[config.mk]
export PLATFORM = asap7
export DESIGN_NAME = score_display
export DESIGN_NICKNAME = d
export VERILOG_FILES = /design/src/rtl/score_display.sv
export SDC_FILE = /design/constraint.sdc
export NUM_CORES = 1
export LEC_CHECK = 0
export BUFFER_PORTS_ARGS = -buffer_cell BUFx4_ASAP7_75t_R
export CORE_MARGIN = 1
export CORE_UTILIZATION = 62
export CORNER = BC
export DETAILED_ROUTE_END_ITERATION = 10
export GPL_ROUTABILITY_DRIVEN = 0
export GPL_TIMING_DRIVEN = 0
export PLACE_DENSITY = 0.86
export SLEW_MARGIN = 40
export SYNTH_ARGS = -nofsm -noshare
export SYNTH_HDL_FRONTEND = slang
export SYNTH_SLANG_ARGS = --single-unit
[constraint.sdc]
# times in ps, capacitances in fF
create_clock -name clk -period 489 [get_ports clk]
set_clock_uncertainty 20 [all_clocks]
set_input_delay 48.9 -clock clk [delete_from_list [all_inputs] [get_ports clk]]
set_output_delay 48.9 -clock clk [all_outputs]
set_load 5 [all_outputs]
[src/rtl/score_display.sv]
// Score to two-digit 7-segment display: saturating binary->BCD double-dabble, then multiplexed digit drive.
// Conversion takes 7 busy cycles with done one cycle later; strobes arriving while busy or done are dropped.
module score_display #(
  parameter int REFRESH_DIV = 10
) (
  input  logic       clk,
  input  logic       reset,
  input  logic [6:0] score,
  input  logic       score_valid,
  output logic       busy,
  output logic       done,
  output logic [3:0] tens,
  output logic [3:0] ones,
  output logic [6:0] seg,
  output logic [1:0] dig_sel
);

  localparam int CW = $clog2(REFRESH_DIV);
  localparam logic [CW-1:0] REFRESH_LAST = CW'(REFRESH_DIV - 1);

  typedef enum logic [1:0] {IDLE, CONVERT, DONE} state_t;

  state_t        state, state_nxt;
  logic [14:0]   work, work_nxt, work_adj;
  logic [2:0]    iter, iter_nxt;
  logic [3:0]    tens_nxt, ones_nxt;
  logic [6:0]    score_sat;
  logic [CW-1:0] refresh_cnt;
  logic [3:0]    digit;
  logic          blank;

  assign score_sat = (score > 7'd99) ? 7'd99 : score;
  assign busy      = (state == CONVERT);
  assign done      = (state == DONE);

  // Add-3 correction on both BCD nibbles before each shift.
  always_comb begin
    work_adj = work;
    if (work[14:11] >= 4'd5) work_adj[14:11] = work[14:11] + 4'd3;
    if (work[10:7]  >= 4'd5) work_adj[10:7]  = work[10:7]  + 4'd3;
  end

  always_comb begin
    state_nxt = state;
    work_nxt  = work;
    iter_nxt  = iter;
    tens_nxt  = tens;
    ones_nxt  = ones;
    case (state)
      IDLE: begin
        if (score_valid) begin
          state_nxt = CONVERT;
          work_nxt  = {8'd0, score_sat};
          iter_nxt  = 3'd0;
        end
      end
      CONVERT: begin
        work_nxt = {work_adj[13:0], 1'b0};
        if (iter == 3'd6) begin
          // Digits load on the same edge as the final shift so they are valid alongside done.
          state_nxt = DONE;
          iter_nxt  = 3'd0;
          tens_nxt  = work_nxt[14:11];
          ones_nxt  = work_nxt[10:7];
        end else begin
          iter_nxt = iter + 3'd1;
        end
      end
      DONE:    state_nxt = IDLE;
      default: state_nxt = IDLE;
    endcase
  end

  always_ff @(posedge clk or negedge reset) begin
    if (!reset) begin
      state <= IDLE;
      work  <= '0;
      iter  <= '0;
      tens  <= '0;
      ones  <= '0;
    end else begin
      state <= state_nxt;
      work  <= work_nxt;
      iter  <= iter_nxt;
      tens  <= tens_nxt;
      ones  <= ones_nxt;
    end
  end

  always_ff @(posedge clk or negedge reset) begin
    if (!reset) begin
      refresh_cnt <= '0;
      dig_sel     <= 2'b01;
    end else if (refresh_cnt == REFRESH_LAST) begin
      refresh_cnt <= '0;
      dig_sel     <= {dig_sel[0], dig_sel[1]};
    end else begin
      refresh_cnt <= refresh_cnt + CW'(1);
    end
  end

  assign digit = dig_sel[1] ? tens : ones;
  assign blank = dig_sel[1] && (tens == 4'd0);

  always_comb begin
    seg = 7'h00;
    if (!blank) begin
      case (digit)
        4'd0:    seg = 7'h3F;
        4'd1:    seg = 7'h06;
        4'd2:    seg = 7'h5B;
        4'd3:    seg = 7'h4F;
        4'd4:    seg = 7'h66;
        4'd5:    seg = 7'h6D;
        4'd6:    seg = 7'h7D;
        4'd7:    seg = 7'h07;
        4'd8:    seg = 7'h7F;
        4'd9:    seg = 7'h6F;
        default: seg = 7'h00;
      endcase
    end
  end

endmodule

==> flow_metrics.env, run 1 <==
export IMPL_wl_per_cell_um=1.50
export IMPL_synth_area_per_cell_um2=0.142
export IMPL_post_route_min_period_ps=294
export IMPL_cts_sinks=34
export IMPL_end_kind="output pin"
export IMPL_placementRows=25
export IMPL_grt_pass1_vias=1922
export IMPL_p_per_area_nw_per_um2=19400
export IMPL_crit_required_ps=420
export IMPL_fmax_mhz=3400
export IMPL_grt_ovfl_total=0
export IMPL_drt_iter0_markers=40
export IMPL_ant_nets=0
export IMPL_grt_usage_pct=8.20
export IMPL_die_area_um2=78.3
export IMPL_tightest_slew_ps=73.2
export IMPL_synth_seq_cells=34
export IMPL_place_area_um2=34.8
export IMPL_place_inst=316
export IMPL_rsz0062_at_grt="no"
export IMPL_area_growth_pct=22.4
export IMPL_core_um2=45.9
export IMPL_antennaDiodeCount=0
export IMPL_hold_viol_final=0
export IMPL_cts_tree="done"
export IMPL_leakage_nw=18.5
export IMPL_die_x_um=8.85
export IMPL_io_pins=29
export IMPL_min_path_type="input pin to async pin"
export IMPL_layout_common_cells="DFFASRHQNx1, TIEHIx1, BUFx4"
export IMPL_slew_headroom_pct=77.1
export IMPL_ys_types=32
export IMPL_fp_dieH_um=8.85
export IMPL_crit_arrival_ps=225
export IMPL_setup_viol=0
export IMPL_portBuffers=28
export IMPL_clk_path_buf_depth=2
export IMPL_numCtsBuffers=5
export IMPL_first_pass_iters=2
export IMPL_nNetsFinal=284
export IMPL_cp_start_kind="flop"
export IMPL_syn_area_um2=29.1
export IMPL_tns_ps=0
export IMPL_maxSlewViolCount=0
export IMPL_clk_transition_reported_paths_ps=24
export IMPL_cp_max_fo=8
export IMPL_r2r_slack_ps=285
export IMPL_vias=2070
export IMPL_stdcell_count=325
export IMPL_grt_pass1_wl_um=825
export IMPL_route_detailed_drc=0
export IMPL_path_class="flop to output pin"
export IMPL_initial_core_util_pct=63.3
export IMPL_drive_above_1_share_pct=36.0
export IMPL_status="complete, no violations"
export IMPL_clock_latency_ps=38
export IMPL_viasPerCell=6.37
export IMPL_ctsRootBufferMaster="BUFx2"
export IMPL_maxCapViolCount=0
export IMPL_ys_seq_area_share_pct=44.3
export IMPL_grt_max_degree=35
export IMPL_synthCells=205
export IMPL_final_period_utilization_pct=60.2
export IMPL_drt_wl_total_um=486
export IMPL_vdd_drop_max_uv=3470
export IMPL_dp_hpwl_um=371
export IMPL_htree_num_levels=2
export IMPL_design_area_um2=35.6
export IMPL_yosys_warnings=1
export IMPL_cts_resized=0
[cells by family (layout without fill, tap and decap cells)]
family / Yosys count / after routing / synth area share, %
buf+inv: 39 / 76 / 8.22
compound gates: 67 / 67 / 25.3
other cells: 1 / 34 / 0.150
fa+ha+maj: 1 / 1 / 0.451
flops: 34 / 34 / 44.3
xor+xnor: 7 / 7 / 3.86
simple gates: 56 / 56 / 17.7
[where the power goes]
part           internal (W)  leakage [nW]  switching (W)
clock             0.0000252         0.468      0.0000369
combinational      0.000222          14.2       0.000220
sequential         0.000147          3.80      0.0000402
[Yosys cell counts (all sizes together)]
cell type	n	area share, %
OR3	9	2.7
AND3	5	1.5
AO22	5	2.3
BUF	11	3.4
OAI21	5	2.0
XOR2	1	0.55
AO32	3	1.2
AND4	3	1.1
NAND2	15	4.7
OR4	3	1.1
MAJ	1	0.45
OA21	16	5.6
XNOR2	6	3.3
OAI22	6	3.0
AOI21	7	2.8
INV	28	4.8
AO21	18	5.4
DFFASRHQN	34	44
TIEHI	1	0.15
AND2	15	4.7
AO222	1	0.60
NOR2	4	1.2
OR5	1	0.40
OA211	6	2.4
OR2	1	0.30
[flip-flops by register name (all words and copies together) (netlist names)]
| register | cells |
|---|---|
| tens | 4 |
| work | 15 |
| ones | 4 |
| dig_sel | 2 |
| state | 2 |
| refresh_cnt | 4 |
| iter | 3 |
[layout make-up]
cell class,count,area [um^2]
tie,34,1.49
timing repair buffer,29,2.93
tap,50,1.46
fill,264,10.3
sequential,34,12.9
clock buffer,6,0.539
inverter,28,1.40
clock inverter,2,0.146
buffer,11,0.991
multi-input combinational,131,13.7
[critical path, stage by stage, from the launching register on]
cell and delay, ps:
DFFASRHQNx1 45, BUFx6f 19, AND2x4 15, AO21x1 17, BUFx6f 16, OR4x1 26
OA211x2 25, BUFx4 22
[stage by stage]
| stage | utilization [%] | hold slack (ps) | power, W | worst slack (ps) |
|---|---|---|---|---|
| floorplan | - | 3.11 | 0.000539 | 258 |
| global placement | 75.8 | 23.4 | 0.000625 | 240 |
| detailed placement | 75.8 | 23.6 | 0.000630 | 240 |
| CTS | 77.5 | 5.94 | 0.000690 | 194 |
| global route | 77.5 | 3.98 | 0.000712 | 188 |
| finish | 77.5 | 5.61 | 0.000690 | 195 |
[per-layer routing]
metal / vias to the layer above / wire length [um] / track usage [%]
M1: 801 / - / -
M2: 1144 / 169 / 16.6
M3: 110 / 260 / 17.7
M4: 15 / 45 / 3.09
M5: 0 / 12 / 2.29
M6: 0 / 0 / 0
M7: - / 0 / 0
[path summary, 6_finish.rpt]
check | from | end | cells past startpoint
hold reg to reg | refresh_cnt[0] | refresh_cnt[0] | 0
hold / removal | reset | iter[1] | 2
min in group clk | score[3] | work[3] | 2
max in group asynchronous | reset | dig_sel[0] | 2
setup reg to reg | state[0] | work[10] | 6
setup / recovery | dig_sel[1] | seg[3] | 7
[repair_timing]
action	CTS	global route
setup buffers	0	0
hold buffers	1	0
hold endpoints to repair	10	0
No activity file was read; power rests on OpenSTA's default activity.
==> inputs of run 2 (changes only) <==
--- a/config.mk
+++ b/config.mk
@@ -7,12 +7,12 @@
 export LEC_CHECK = 0
 export BUFFER_PORTS_ARGS = -buffer_cell BUFx4_ASAP7_75t_R
 export CORE_MARGIN = 1
-export CORE_UTILIZATION = 62
+export CORE_UTILIZATION = 58
 export CORNER = BC
 export DETAILED_ROUTE_END_ITERATION = 10
 export GPL_ROUTABILITY_DRIVEN = 0
 export GPL_TIMING_DRIVEN = 0
-export PLACE_DENSITY = 0.86
+export PLACE_DENSITY = 0.81
 export SLEW_MARGIN = 40
 export SYNTH_ARGS = -nofsm -noshare
 export SYNTH_HDL_FRONTEND = slang
==> constraint.sdc (replaced) <==
# times in ps, capacitances in fF
create_clock -name clk -period 280 [get_ports clk]
set_clock_uncertainty 20 [all_clocks]
set_input_delay 28 -clock clk [delete_from_list [all_inputs] [get_ports clk]]
set_output_delay 28 -clock clk [all_outputs]
set_load 5 [all_outputs]
==> flow_metrics.env, run 2 (synthesis gave the netlist of run 1 again) <==
export IMPL_grt_pass1_wl_um=860
export IMPL_path_common_cell="BUFx6f"
export IMPL_grt_usage_pct=8.28
export IMPL_io_pins=29
export IMPL_cp_cell_sequence="BUFx6f -> AND2x4 -> AO21x1 -> BUFx6f -> OR4x1 -> OA211x2 -> BUFx4"
export IMPL_hold_viol_final=0
export IMPL_die_x_um=9.08
export IMPL_vias=2054
export IMPL_p_per_area_nw_per_um2=33600
export IMPL_layout_common_cells="DFFASRHQNx1, TIEHIx1, BUFx4"
export IMPL_slew_headroom_pct=62.2
export IMPL_fp_dieH_um=9.08
export IMPL_core_um2=47.4
export IMPL_path_delay_family="buffers and inverters"
export IMPL_m3_usage_pct=17.7
export IMPL_end_kind="output pin"
export IMPL_fmax_mhz=3640
export IMPL_use_m2_pct=16.8
export IMPL_numCtsBuffers=5
export IMPL_area_growth_pct=26.1
export IMPL_critPathMaxStageDelay_ps=45
export IMPL_path_class="flop to output pin"
export IMPL_leakage_nw=19.3
export IMPL_ctsRootBufferMaster="BUFx2"
export IMPL_viasPerCell=6.09
export IMPL_setup_ws_ps=5.41
export IMPL_maxCapViolCount=0
export IMPL_vdd_drop_max_uv=6600
export IMPL_cts_tree="done"
export IMPL_initial_core_util_pct=61.4
export IMPL_dpl_worst_slack_ps=51.7
export IMPL_first_pass_iters=3
export IMPL_busiest_layer="M3"
export IMPL_r2r_slack_ps=77
export IMPL_top_register="work"
export IMPL_route_detailed_drc=0
export IMPL_clk_transition_reported_paths_ps=24
export IMPL_crit_required_ps=232
export IMPL_htree_num_levels=2
export IMPL_cp_max_fo=8
export IMPL_clock_latency_ps=38
export IMPL_maxSlewViolCount=0
export IMPL_setup_viol=0
export IMPL_crit_arrival_ps=227
export IMPL_drt_iter0_markers=31
export IMPL_tns_ps=0
export IMPL_drt_wl_total_um=507
export IMPL_nNetsFinal=296
export IMPL_antennaDiodeCount=0
export IMPL_dp_hpwl_um=382
export IMPL_grt_max_degree=35
export IMPL_grt_pass1_vias=1976
export IMPL_post_route_min_period_ps=275
export IMPL_status="complete, no violations"
export IMPL_ant_nets=0
export IMPL_tightest_slew_ps=121
export IMPL_min_path_type="input pin to flop"
export IMPL_grt_ovfl_total=0
export IMPL_cts_resized=0
export IMPL_clk_path_buf_depth=2
export IMPL_m4_usage_pct=3.41
export IMPL_wl_per_cell_um=1.50
export IMPL_cts_sinks=34
export IMPL_die_area_um2=82.4
export IMPL_placementRows=25
export IMPL_rsz0062_at_grt="no"
export IMPL_largest_reg_flops=15
export IMPL_cp_start_kind="flop"
export IMPL_final_period_utilization_pct=98.1
export IMPL_portBuffers=28
export IMPL_crit_path_top_delay_cell="DFFASRHQNx1"
export IMPL_crit_buf_inv=3
export IMPL_drive_above_1_share_pct=38.7
-- run 2: per-stage QoR --
stage               util (%)  cell area, um^2  instances  total power [W]  hold WS [ps]
floorplan                  -             30.5        238         0.000941         -17.8
global placement        73.5             34.8        316          0.00109          20.4
detailed placement      73.5             34.8        316          0.00110          19.9
CTS                     77.0             36.5        335          0.00123         0.352
global route            77.4             36.7        337          0.00127          3.95
finish                  77.4             36.7        337          0.00123          5.54
-- run 2: area by class of cell --
class	count	area (um^2)
sequential	34	12.9
tap	50	1.46
timing repair buffer	41	3.82
multi-input combinational	131	13.7
clock buffer	7	0.773
inverter	28	1.40
fill	230	10.7
tie	34	1.49
buffer	11	0.991
clock inverter	1	0.0875
-- run 2: tightest hold or removal path, cell delays in order --
cell,delay (ps)
BUFx4,17
AND3x1,16
AO21x1,17
-- run 2: worst paths after layout --
kind,from,depth (start not counted),end
max,dig_sel[1],7,seg[3]
min,score_valid,3,work[1]
max reg2reg,state[0],6,work[1]
min reg2reg,refresh_cnt[0],0,refresh_cnt[0]
max in group asynchronous,reset,3,dig_sel[0]
min in group asynchronous,reset,3,work[13]
-- run 2: routing by layer --
metal  vias to the layer above  wire length (um)  share of wire (%)
M7                           -                 0                  0
M1                         825                 -                  -
M2                        1106               175                 35
M4                          14                48                9.5
M5                           0                12                2.4
M3                         109               271                 53
M6                           0                 0                  0
-- run 2: power by group --
part	internal, W	switching (W)	leakage (nW)
registers	0.000256	0.0000707	3.80
clock network	0.0000664	0.0000645	0.663
logic	0.000390	0.000384	14.8
-- run 2: timing repair --
item,CTS,global route
endpoints found under the hold margin,41,1
setup buffers,0,1
setup endpoints to repair,0,1
hold buffers,11,1
==> inputs of run 3 (changes only) <==
--- a/config.mk
+++ b/config.mk
@@ -12,7 +12,8 @@
 export DETAILED_ROUTE_END_ITERATION = 10
 export GPL_ROUTABILITY_DRIVEN = 0
 export GPL_TIMING_DRIVEN = 0
-export PLACE_DENSITY = 0.81
+export PLACE_DENSITY = 0.91
+export REMOVE_ABC_BUFFERS = 1
 export SLEW_MARGIN = 40
 export SYNTH_ARGS = -nofsm -noshare
 export SYNTH_HDL_FRONTEND = slang
==> flow_metrics.env, run 3 (synthesis gave the netlist of run 1 again) <==
export IMPL_drt_wl_total_um=486
export IMPL_pwr_share_seq_pct=29.8
export IMPL_post_route_min_period_ps=272
export IMPL_stdcell_count=326
export IMPL_maxCapViolCount=0
export IMPL_grt_pass1_vias=1882
export IMPL_grt_max_degree=35
export IMPL_cp_start_kind="flop"
export IMPL_vdd_drop_max_uv=5730
export IMPL_cp_max_fo=6
export IMPL_setup_viol=0
export IMPL_die_x_um=9.08
export IMPL_combPwrFrac_pct=61.0
export IMPL_initial_core_util_pct=61.4
export IMPL_setup_ws_ps=8.30
export IMPL_clock_power_share_pct=9.2
export IMPL_numCtsBuffers=5
export IMPL_top_register="work"
export IMPL_path_class="flop to output pin"
export IMPL_layout_common_cells="DFFASRHQNx1, TIEHIx1, BUFx4"
export IMPL_drt_iter0_markers=79
export IMPL_first_pass_iters=3
export IMPL_largest_reg_flops=15
export IMPL_fmax_mhz=3680
export IMPL_area_growth_pct=22.3
export IMPL_drive_above_1_share_pct=36.6
export IMPL_dpl_worst_slack_ps=29.0
export IMPL_fp_dieH_um=9.08
export IMPL_grt_pass1_wl_um=807
export IMPL_design_area_um2=35.6
export IMPL_tns_ps=0
export IMPL_vias=2080
export IMPL_die_area_um2=82.4
export IMPL_p_int_w=0.000667
export IMPL_crit_arrival_ps=224
export IMPL_core_um2=47.4
export IMPL_portBuffers=28
export IMPL_htree_num_levels=2
export IMPL_grt_usage_pct=7.72
export IMPL_p_sw_share_pct=43.3
export IMPL_route_detailed_drc=0
export IMPL_antennaDiodeCount=0
export IMPL_wl_per_cell_um=1.49
export IMPL_placementRows=25
export IMPL_p_per_area_nw_per_um2=33100
export IMPL_crit_required_ps=232
export IMPL_clk_path_buf_depth=2
export IMPL_slew_headroom_pct=65.7
export IMPL_final_period_utilization_pct=97.0
export IMPL_tightest_slew_ps=110
export IMPL_rsz0062_at_grt="no"
export IMPL_place_inst=305
export IMPL_viasPerCell=6.38
export IMPL_cts_sinks=34
export IMPL_utilization_pct=75.0
export IMPL_clk_transition_reported_paths_ps=24
export IMPL_clock_latency_ps=38
export IMPL_min_path_type="input pin to flop"
export IMPL_grt_ovfl_total=0
export IMPL_dp_hpwl_um=346
export IMPL_io_pins=29
export IMPL_leakage_nw=18.1
export IMPL_status="complete, no violations"
export IMPL_ant_nets=0
export IMPL_ctsRootBufferMaster="BUFx2"
export IMPL_cts_tree="done"
export IMPL_maxSlewViolCount=0
export IMPL_power_switching_w=0.000509
export IMPL_place_area_um2=33.8
export IMPL_hold_viol_final=0
export IMPL_num_fill_cells=247
export IMPL_nNetsFinal=285
export IMPL_end_kind="output pin"
## run 3: changes by cell type in the layout (fill, tap and decap cells not counted), sizes merged
cell	previous run	this run
BUF	59	47
INV	29	30
## run 3: worst paths after layout
check | slack [ps] | endpoint | cells past startpoint | from
hold / removal | 5 | work[1] | 3 | score_valid
min in group asynchronous | 14 | refresh_cnt[0] | 3 | reset
setup reg to reg | 46 | tens[0] | 5 | state[1]
max in group asynchronous | 185 | dig_sel[0] | 3 | reset
hold reg to reg | 22 | refresh_cnt[0] | 0 | refresh_cnt[0]
setup / recovery | 8 | seg[6] | 6 | dig_sel[1]
## run 3: through the flow
| step | total power (W) | hold slack (ps) |
|---|---|---|
| floorplan | 0.000911 | -17.8 |
| global placement | 0.00106 | 20.1 |
| detailed placement | 0.00107 | 20.3 |
| CTS | 0.00118 | 0.465 |
| global route | 0.00121 | 4.39 |
| finish | 0.00118 | 5.32 |
## run 3: critical path: stages, from the launching register on
cell,delay [ps]
DFFASRHQNx1,51
BUFx6f,21
AND2x2,17
AO21x1,24
OR3x1,22
OA211x2,26
BUFx4,22
## run 3: final cells by class
| cell class | instances | area [um^2] | share of cell area (%) |
|---|---|---|---|
| inverter | 28 | 1.40 | 3.94 |
| tap | 50 | 1.46 | 4.10 |
| timing repair buffer | 41 | 3.88 | 10.9 |
| multi-input combinational | 131 | 13.8 | 38.7 |
| tie | 34 | 1.49 | 4.18 |
| clock inverter | 2 | 0.146 | 0.410 |
| sequential | 34 | 12.9 | 36.2 |
| clock buffer | 6 | 0.539 | 1.52 |
## run 3: power groups by stage
stage	Clock (W)	Combinational (W)	Sequential [W]
floorplan	0	0.000567	0.000344
global placement	0	0.000706	0.000354
detailed placement	0	0.000711	0.000356
CTS	0.000109	0.000716	0.000350
global route	0.000113	0.000741	0.000357
finish	0.000108	0.000718	0.000351
## run 3: routing by layer
metal  vias up  wire length [um]  GRT usage (%)
M7           -                 0              0
M6           0                 0              0
M5           0                13           2.27
M4          18                58           3.41
M3         125               246           15.9
M2        1134               167           16.1
M1         803                 -              -
## run 3: what timing repair did
action                     4_1_cts  5_1_grt
setup endpoints to repair        5        1
hold buffers                    11        1
resized for setup                0        1
pin swaps                        0        0
setup buffers                    1        0
hold endpoints to repair        41        1
